--- src/rtl/dff_reset_en_async.sv ---
// Holding register with load enable, synchronous clear and asynchronous active-low reset.
// loaded_o tells the owner whether data_o holds a captured word or only the reset value.
module dff_reset_en_async #(
  parameter int                 width_p     = 64,
  parameter logic [width_p-1:0] reset_val_p = '0
) (
  input  logic               clk_i,
  input  logic               reset_n_i,
  input  logic               en_i,
  input  logic               clear_i,
  input  logic [width_p-1:0] data_i,
  output logic [width_p-1:0] data_o,
  output logic               loaded_o
);

  if (width_p < 1) begin : g_bad_width
    $error("dff_reset_en_async: width_p must be at least 1");
  end

  logic [width_p-1:0] r_data_p0;
  logic               r_loaded_p0;

  // Stage p0: clear beats load, and reset beats both without waiting for a clock edge.
  always_ff @(posedge clk_i or negedge reset_n_i) begin
    if (!reset_n_i) begin
      r_data_p0   <= reset_val_p;
      r_loaded_p0 <= 1'b0;
    end else if (clear_i) begin
      r_data_p0   <= reset_val_p;
      r_loaded_p0 <= 1'b0;
    end else if (en_i) begin
      r_data_p0   <= data_i;
      r_loaded_p0 <= 1'b1;
    end
  end

  assign data_o   = r_data_p0;
  assign loaded_o = r_loaded_p0;

endmodule

--- config.mk ---
export PLATFORM = ihp-sg13g2
export DESIGN_NAME = dff_reset_en_async
export DESIGN_NICKNAME = d
export VERILOG_FILES = /design/src/rtl/dff_reset_en_async.sv
export SDC_FILE = /design/constraint.sdc
export NUM_CORES = 1
export LEC_CHECK = 0
export BUFFER_PORTS_ARGS = -buffer_cell sg13g2_buf_4
export CAP_MARGIN = 20
export CORE_MARGIN = 17
export CORE_UTILIZATION = 44
export DETAILED_ROUTE_END_ITERATION = 6
export PLACE_DENSITY_LB_ADDON = 0.08
export SLEW_MARGIN = 20
export SYNTH_ARGS = -nofsm -noshare
export SYNTH_HDL_FRONTEND = slang
export SYNTH_SLANG_ARGS = --single-unit
--- constraint.sdc ---
create_clock -name clk_i -period 0.8 [get_ports clk_i]
set_input_delay 0.12 -clock clk_i [delete_from_list [all_inputs] [get_ports clk_i]]
set_output_delay 0.12 -clock clk_i [all_outputs]
set_load 0.02 [all_outputs]
Word level (Yosys, flattened, before mapping)
Cells that the tools add are included.
{"block": "totals", "in_bits": 68, "register_bits": 65, "output_inout_bits": 65}
{"block": "op_classes", "n_reduce_logical": 1, "muxes": 4}
{"operator": "2-to-1 mux 64 bit", "n": 2}
{"operator": "2-to-1 mux 1 bit", "n": 2}
{"operator": "nonzero test 2 bit", "n": 1}

Depth between registers and ports, before layout
Gate-level depths: netlist of the first run.
{"block": "depth", "word_depth": 2, "depth_mapped": 4}

Worst setup path after synthesis of the first run
No wires, ideal clock.
{"block": "synth_path", "kind": "input to register", "from": "in en_i", "to": "reg r_data_p0[55], in the netlist data_o[55]", "path_buffers": 2, "arrival_time_ps": 424, "setup_ps": 124, "stages": 4, "setup_slack_ps": 252, "path_cell_list": "buf_16 -> buf_16 -> nand2b_1 -> a21oi_2"}
{"block": "synth_between", "elab_chain_len": 1}
{"item": "start, declared", "line_no": "9", "source": "input logic en_i,"}
{"item": "nonzero test 2 bit (no source line)"}
{"item": "end signal, assigned", "line_no": "26", "source": "r_data_p0 <= reset_val_p;"}
{"item": "end signal, assigned", "line_no": "29", "source": "r_data_p0 <= reset_val_p;"}
{"item": "end signal, assigned", "line_no": "32", "source": "r_data_p0 <= data_i;"}
{"item": "end, declared", "line_no": "20", "source": "logic [width_p-1:0] r_data_p0;"}
No other way between the ends.
A chain may end at the register's enable or synchronous reset.

Final worst setup path of the first run
{"block": "layout_path", "from": "reg r_data_p0[33], in the netlist data_o[33]", "to": "out data_o[33]"}
{"item": "end, declared", "line_no": "12", "source": "output logic [width_p-1:0] data_o,"}
No word-level cell between the ends.

==> results of run 1 <==
## kinds of logic (layout without fill, tap and decap cells)
logic type,count (synthesis),count (layout),synth area share [%]
buffers and inverters,21,279,9.227
DFF,65,65,57.02
AOI/OAI and AO/OA,64,64,14.78
and+or+nand+nor,130,130,18.97
## cell usage after synthesis
cell type and n:
nand2b_1 64, a21oi_1 19, nor2_1 2, a21oi_2 45, buf_8 7, dfrbpq_1 65
buf_2 7, nand2_1 64, buf_16 6, buf_4 1
## final timing paths
check	from	endpoint	slack, ns	cells after the start
worst min-delay path	reset_n_i	data_o[0]	0.02	1
worst max register to register	data_o[34]	data_o[34]	0.32	2
min in group clk_i	en_i	data_o[62]	0.09	4
worst max-delay path	data_o[33]	data_o[33]	0.05	1
max in group asynchronous	reset_n_i	data_o[10]	0.48	2
worst min register to register	loaded_o	loaded_o	0.30	2
## repair_timing
item | 4_1_cts | 5_1_grt
gates resized for setup | 0 | 28
hold buffers | 65 | 0
hold endpoints to repair | 64 | 0
setup endpoints to repair | 0 | 27
## routing by layer
metal	routed length, um	vias up
Metal5	0	-
Metal4	23	0
Metal3	5514	8
Metal2	7521	1182
Metal1	-	1469
## cells in the final DEF (no fill, tap or decap), drive strengths merged
cell         instances
dfrbpq              65
nand2b              64
a21oi               64
dlygate4sd3         65
inv                 15
nor2                 2
buf                199
nand2               64
## power by group through the flow
stage / Combinational [uW] / Clock, uW / Sequential [uW]
4_1_cts: 1120 / 2600 / 4650
6_report: 1130 / 2540 / 4670
5_1_grt: 1210 / 2770 / 4680
3_3_place_gp: 905 / 0 / 4690
3_5_place_dp: 918 / 0 / 4690
2_1_floorplan: 351 / 0 / 4770
## per-stage QoR
step	std cells	hold slack, ns	power (uW)
after floorplan	280	0.2170	5121
after global placement	441	0.2897	5595
after detailed placement	441	0.2908	5607
after CTS	538	0.01561	8372
after global routing	538	0.003624	8661
final	538	0.01897	8343
## final cells by class
cell class                      instances  area share (%)
Sequential cell                        65           35.22
Multi-Input combinational cell        194           20.56
Timing Repair Buffer                  247           39.06
Clock inverter                         15          0.8904
Clock buffer                           17           4.274
## sequential cells by signal, summed over array words and instances (netlist names)
name / count
data_o: 64
loaded_o: 1
==> flow_summary_export.csv, run 1 <==
group,metric,value,unit
clock_network,h-tree-depth,4,
global_route,metal3_usage,12.77,%
route,viasPerCell,4.942,
timing,worstMarginPinSlew,0.2380,ns
critical_path,timing.critical_path.buf_inv,1,
timing,setup_violations,0,
timing,layout_setup_ws,0.04617,ns
critical_path,crit_required,0.68,ns
clock_network,cts_tree,"built",
global_route,grt_pass1_wl,20620,um
clock_network,clk_pin_slew,0.03,ns
global_route,grt_use_metal2,22.79,%
logic_synthesis,synthCells,280,
place,hpwl,9299,um
critical_path,crit_path_cell_trace,"buf_4",
route,routed_wl,13060,um
floorplan,start_util,45.36,%
critical_path,worstSetupEndpointType,"primary output",
critical_path,criticalPathCategory,"register to primary output",
floorplan,dieArea,21510,um^2
timing,grt_setup_unrepaired,"false",
layout,area_growth,64.20,%
clock_network,cts_setup_buffers,0,
critical_path,worstPathArrival,0.63,ns
layout,fin_nets,593,
logic_synthesis,synth_cell_types,10,
floorplan,coreArea,12310,um^2
layout,utilization,74.48,%
global_route,grt_max_degree,17,
status,violations,"max-fanout violations",
logic_synthesis,syn_nets,348,
route,drt_pass1_iterations,4,
critical_path,crit_fanout,2,
place,place_ws,0.05528,ns
floorplan,die_h,146.7,um
clock_network,clockBufferDepth,2,
timing,slew_headroom,90.51,%
power_and_ir_drop,p_clk_share,30.5,%
critical_path,max_stage_delay,0.20,ns
power_and_ir_drop,power_switching,1483,uW
critical_path,startpoint_type,"register",
global_route,grt.overflow.total,0,
place,placed_cell_area,7562,um^2
power_and_ir_drop,p_int,6859,uW
global_route,busiest_layer,"Metal2",
timing,fin_crit_sh,94.23,%
logic_synthesis,synth_top_area_share,57.02,%
run,drv_cap,0,
timing,tns,0,ns
power_and_ir_drop,combinationalPowerShare,13.5,%
logic_synthesis,syn_area,5585,um^2
layout,antenna_cells,0,
timing,finalClockSkew,0,ns
timing,fmax,1.327,GHz
global_route,antenna_found_initial,0,
layout,design_area,9170,um^2
floorplan,tap_cells,0,
power_and_ir_drop,sw_frac_of_total,17.78,%
critical_path,cp_slowest_cell,"dfrbpq_2",
logic_synthesis,yosys_register_bits,65,
power_and_ir_drop,p_leak,0.2973,uW
logic_synthesis,synth_top_cell_by_area,"dfrbpq_1",
worst_hold_path,hp-class,"primary input to asynchronous set/reset pin",
route,drc,0,
global_route,grt_pass1_vias,2988,
route,wl_per_cell,24.27,um
timing,period_minus_slack,0.7538,ns
layout,register_area,3230,um^2
logic_synthesis,yosys-top-cells-area,"dfrbpq_1, a21oi_2, nand2b_1, nand2_1, buf_16",
global_route,grtUsagemetal4,0,%
route,drtAntennaViolNets,0,
route,vias,2659,
power_and_ir_drop,ir_drop,8.607,mV
place,routabilityCongestion,0.5400,
clock_network,cts_root_buf,"buf_4",
clock_network,clk_latency,0.33,ns
layout,fillers,529,
power_and_ir_drop,seqPwrFrac,56.0,%
layout,drive_gt1_share,45.54,%
place,io_buffers,132,
status,status,"complete, but fails checks",
floorplan,die_w,146.7,um
logic_synthesis,ys_seq_area_share,57.02,%
power_and_ir_drop,power.density,909.8,nW/um^2
timing,drv_slew,0,
floorplan,io_pins,133,
route,drtIter0Drc,112,
logic_synthesis,yosysWarnings,1,
layout,multiInputGateArea,1885,um^2
timing,finalHoldViolations,0,
global_route,grtUsageTotal,8.593,%
clock_network,numCtsBuffers,17,
floorplan,fp-row-count,29,
timing,drv_fanout,1,
critical_path,crit_family,"flip-flops",
clock_network,cts_sinks,65,
logic_synthesis,postSynthAreaPerCell,19.95,um^2
Note: power is estimated with default switching activity, not from simulation.
==> run 2: changes to the inputs <==
SETUP_SLACK_MARGIN = 0.5   (was default)
==> run 2 against run 1 <==
- wire length decreased by 0.70%
- worst hold slack got worse by 0.060 ns
- core utilization increased by 0.44 points
- global-route usage decreased by 0.13 points
- sequential share of layout area increased by 0.58 points
- the run ends with negative hold slack, max-fanout violations unresolved
- cell area increased by 0.59%
- clock-buffer cell count unchanged
- first-iteration DRC count increased by 16%
- critical path depth unchanged
==> flow_summary_export.csv, run 2 (synthesis results as in run 1) <==
group,metric,value,unit
floorplan,coreArea,12310,um^2
status,status,"complete, but fails checks",
clock_network,cts_sinks,65,
clock_network,numCtsBuffers,17,
clock_network,cts_tree,"built",
critical_path,crit_fanout,2,
floorplan,dieArea,21510,um^2
clock_network,cts_root_buf,"buf_4",
floorplan,die_w,146.7,um
status,violations,"negative hold slack, max-fanout violations",
floorplan,tap_cells,0,
power_and_ir_drop,power.density,913.5,nW/um^2
power_and_ir_drop,p_leak,0.2979,uW
clock_network,h-tree-depth,4,
timing,fin_crit_sh,91.43,%
route,drc,0,
layout,design_area,9224,um^2
route,routed_wl,12970,um
global_route,grt.overflow.total,0,
power_and_ir_drop,p_int,6919,uW
route,wl_per_cell,24.51,um
timing,grt_setup_unrepaired,"true",
clock_network,clockBufferDepth,2,
route,drtIter0Drc,130,
layout,largest_reg_flops,64,
floorplan,start_util,45.36,%
layout,antenna_cells,0,
critical_path,startpoint_type,"register",
critical_path,cp_slowest_cell,"dfrbpq_2",
critical_path,crit_required,0.68,ns
route,dr_wl_metal3,5429,um
global_route,grt_pass1_wl,20020,um
floorplan,fp-row-count,29,
global_route,grt_pass1_vias,2890,
timing,drv_fanout,1,
layout,area_growth,65.17,%
clock_network,clk_pin_slew,0.03,ns
critical_path,crit_family,"flip-flops",
global_route,grt_max_degree,17,
power_and_ir_drop,seqPwrFrac,56.2,%
floorplan,die_h,146.7,um
timing,holdWs,-0.04122,ns
timing,setup_violations,0,
worst_hold_path,hp-class,"primary input to register",
place,placed_cell_area,7679,um^2
place,routabilityCongestion,0.5211,
timing,slew_headroom,91.24,%
timing,finalHoldViolations,63,
timing,worstMarginPinSlew,0.2197,ns
power_and_ir_drop,combinationalPowerShare,13.7,%
route,vias,2616,
timing,period_minus_slack,0.7315,ns
power_and_ir_drop,power_switching,1507,uW
timing,layout_setup_ws,0.06853,ns
route,drt_pass1_iterations,4,
critical_path,worstPathArrival,0.61,ns
global_route,grtUsageTotal,8.458,%
place,place_ws,-0.04769,ns
route,drtAntennaViolNets,0,
layout,fin_nets,584,
place,hpwl,9374,um
global_route,antenna_found_initial,0,
critical_path,crit_path_cell_trace,"buf_8",
critical_path,max_stage_delay,0.20,ns
route,drt-metal2-wl,7457,um
critical_path,criticalPathCategory,"register to primary output",
timing,finalClockSkew,0,ns
critical_path,worstSetupEndpointType,"primary output",
power_and_ir_drop,p_clk_share,30.2,%
layout,drive_gt1_share,58.03,%
clock_network,clk_latency,0.33,ns
route,viasPerCell,4.945,
layout,layout_common_cells,"buf_8, buf_1, buf_4, dfrbpq_2, nand2b_1",
route,wl_metal4,81,um
timing,fmax,1.367,GHz
power_and_ir_drop,sw_frac_of_total,17.88,%
critical_path,timing.critical_path.buf_inv,1,
power_and_ir_drop,ir_drop,15.94,mV
layout,mostFrequentLayoutCell,"buf_8",
place,io_buffers,132,
timing,tns,0,ns
floorplan,io_pins,133,
run,drv_cap,0,
timing,drv_slew,0,
[run 2: cell types whose count changed in the layout (fill, tap and decap cells not counted), sizes merged]
| cell | before | now |
|---|---|---|
| dlygate4sd3 | 65 | 0 |
| buf | 199 | 255 |
[run 2: path summary, 6_finish.rpt]
kind | cells past startpoint | endpoint | slack [ns] | startpoint
max in group asynchronous | 3 | data_o[14] | 0.50 | reset_n_i
min reg2reg | 2 | data_o[49] | 0.32 | data_o[49]
min in group asynchronous | 1 | data_o[50] | 0 | reset_n_i
max reg2reg | 4 | data_o[21] | 0.19 | data_o[21]
max | 1 | data_o[6] | 0.07 | data_o[6]
min | 3 | data_o[9] | -0.04 | data_i[9]
[run 2: what timing repair did]
| item | CTS | global route |
|---|---|---|
| resized for setup | 68 | 18 |
| setup buffers | 46 | 9 |
| hold endpoints to repair | 67 | 67 |
| pin swaps | 19 | 1 |
| setup endpoints to repair | 130 | 130 |
[run 2: layer usage]
layer / GRT usage (%) / vias up / part of all wire (%)
Metal4: 0 / 0 / 0.62
Metal5: 0 / - / 0
Metal2: 22.69 / 1150 / 58
Metal1: - / 1443 / -
Metal3: 12.38 / 23 / 42
[run 2: worst min-delay path: cells and delay by family]
kind,cells,cell delay [ns]
buffers and inverters,1,0.06
AO/OA/AOI/OAI,1,0.05
AND/OR/NAND/NOR,1,0.03
[run 2: final cells by class]
type	count	area, um^2
Sequential cell	65	3302
Clock inverter	15	81.65
Clock buffer	17	391.9
Multi-Input combinational cell	194	1965
Fill cell	539	3088
Timing Repair Buffer	238	3484
[run 2: power by group through the flow]
| stage | clock network, uW | registers (uW) | logic [uW] |
|---|---|---|---|
| after floorplan | 0 | 4830 | 366 |
| after CTS | 2570 | 4730 | 1130 |
| after detailed placement | 0 | 4750 | 919 |
| after global placement | 0 | 4750 | 904 |
| after global routing | 2740 | 4740 | 1230 |
| final | 2540 | 4730 | 1150 |
[run 2: metrics by stage]
step / utilization [%] / power, uW / instances
6_report: 74.92 / 8427 / 529
5_1_grt: 74.92 / 8713 / 529
4_1_cts: 73.81 / 8434 / 520
3_5_place_dp: 62.36 / 5669 / 442
3_3_place_gp: 62.30 / 5653 / 441
2_1_floorplan: - / 5197 / 280
==> run 3: changes to the inputs <==
CORE_ASPECT_RATIO = 1.5   (was default)
==> run 3 against run 2 <==
- the run still ends with negative hold slack, max-fanout violations unresolved
- via count down 1.6%
- combinational power about the same
- clock-buffer cell count unchanged
- global-route usage down 0.14 points
- first-iteration DRC count is 44% lower
- sequential share of layout area up 0.099 points
- critical path type unchanged
==> flow_summary_export.csv, run 3 (synthesis results as in run 1) <==
group,metric,value,unit
worst_hold_path,min_from,"clear_i",
layout,final_cells,526,
timing,fmax,1.361,GHz
critical_path,startpoint_type,"register",
floorplan,fp-row-count,36,
timing,drv_fanout,1,
route,wl_per_cell,23.82,um
global_route,grt.overflow.total,0,
place,place_ws,-0.1304,ns
critical_path,r2r_start,"data_o[44]",
clock_network,cts_sinks,65,
global_route,antenna_found_initial,0,
place,hpwl,9407,um
status,violations,"negative hold slack, max-fanout violations",
clock_network,clk_latency,0.33,ns
route,drtAntennaViolNets,0,
timing,finalClockSkew,0,ns
worst_hold_path,hp-class,"primary input to register",
layout,design_area,9199,um^2
layout,antenna_cells,0,
route,vias,2575,
route,drt_pass1_iterations,4,
power_and_ir_drop,p_leak,0.3167,uW
route,drt-metal2-wl,7421,um
place,placed_cell_area,7668,um^2
critical_path,crit_family,"flip-flops",
clock_network,numCtsBuffers,17,
critical_path,criticalPathCategory,"register to primary output",
timing,finalHoldViolations,65,
critical_path,worstPathArrival,0.61,ns
critical_path,timing.critical_path.buf_inv,1,
route,wl_metal4,186,um
floorplan,start_util,44.76,%
power_and_ir_drop,ir_drop,7.006,mV
critical_path,crit_start,"data_o[34]",
layout,mostFrequentLayoutCell,"buf_8",
critical_path,max_stage_delay,0.20,ns
layout,utilization,73.73,%
timing,setup_violations,0,
floorplan,tap_cells,0,
floorplan,die_w,126.0,um
clock_network,clockBufferDepth,2,
critical_path,crit_required,0.68,ns
clock_network,cts_tree,"built",
status,status,"complete, but fails checks",
timing,period_minus_slack,0.7348,ns
route,routed_wl,12530,um
power_and_ir_drop,power.density,912.6,nW/um^2
timing,worstMarginPinSlew,0.2192,ns
timing,holdWs,-0.04499,ns
place,dpl.cell_count,446,
floorplan,dieArea,21670,um^2
timing,fin_crit_sh,91.85,%
clock_network,h-tree-depth,4,
global_route,grt_max_degree,17,
route,viasPerCell,4.895,
layout,largest_reg_flops,64,
clock_network,cts_root_buf,"buf_4",
timing,layout_setup_ws,0.06517,ns
layout,layout_common_cells,"buf_8, buf_1, buf_4, dfrbpq_2, nand2b_1",
critical_path,cp_slowest_cell,"dfrbpq_2",
clock_network,clk_pin_slew,0.03,ns
floorplan,coreArea,12480,um^2
route,drc,0,
route,dr_wl_metal3,4919,um
timing,grt_setup_unrepaired,"true",
global_route,grtUsageTotal,8.322,%
timing,drv_slew,0,
place,routabilityCongestion,0.5018,
layout,drive_gt1_share,57.79,%
route,drtIter0Drc,73,
global_route,grt_pass1_wl,19110,um
place,io_buffers,132,
critical_path,crit_path_cell_trace,"buf_8",
critical_path,worstSetupEndpointType,"primary output",
global_route,grt_pass1_vias,2851,
critical_path,crit_fanout,2,
layout,area_growth,64.72,%
floorplan,io_pins,133,
floorplan,die_h,172.0,um
timing,slew_headroom,91.26,%
layout,fin_nets,581,
run,drv_cap,0,
## run 3: through the flow
step | setup TNS (ns) | total power, uW
CTS | 0 | 8442
global placement | 0 | 5646
global route | 0 | 8700
finish | 0 | 8395
floorplan | 0 | 5197
detailed placement | -1.309 | 5661
## run 3: final cells by class
| type | count | area [um^2] |
|---|---|---|
| multi-input combinational | 194 | 1967 |
| clock inverter | 15 | 81.65 |
| timing repair buffer | 235 | 3456 |
| clock buffer | 17 | 391.9 |
| fill | 536 | 3277 |
| sequential | 65 | 3302 |
## run 3: power breakdown
group	internal, uW	switching, uW
combinational	708	432
clock	1560	962
sequential	4650	85.1
## run 3: worst register-to-register path, delay by kind of cell (launching register included)
kind,cells,stage delay (ns)
buffers and inverters,2,0.14
AO/OA/AOI/OAI,1,0.07
flip-flops,1,0.20
AND/OR/NAND/NOR,1,0.07
## run 3: timing repair
action | 4_1_cts | 5_1_grt
pin swaps | 20 | 0
gates cloned | 0 | 0
setup buffers | 42 | 6
hold endpoints to repair | 65 | 65
gates resized for setup | 75 | 14
setup endpoints to repair | 130 | 130
## run 3: per-layer routing
layer | global-route usage, % | part of all wire (%) | vias up
Metal5 | 0 | 0 | -
Metal4 | 0.1773 | 1.5 | 0
Metal3 | 11.46 | 39 | 19
Metal2 | 23.20 | 59 | 1118
Metal1 | - | - | 1438
## run 3: path summary, 6_finish.rpt
| path | to | depth (start not counted) | slack (ns) |
|---|---|---|---|
| setup / recovery | data_o[34] | 1 | 0.07 |
| hold / removal | data_o[58] | 2 | -0.04 |
| setup reg to reg | data_o[44] | 4 | 0.20 |
| hold reg to reg | data_o[2] | 2 | 0.32 |
| max in group asynchronous | data_o[22] | 3 | 0.51 |
| min in group asynchronous | data_o[44] | 1 | 0 |
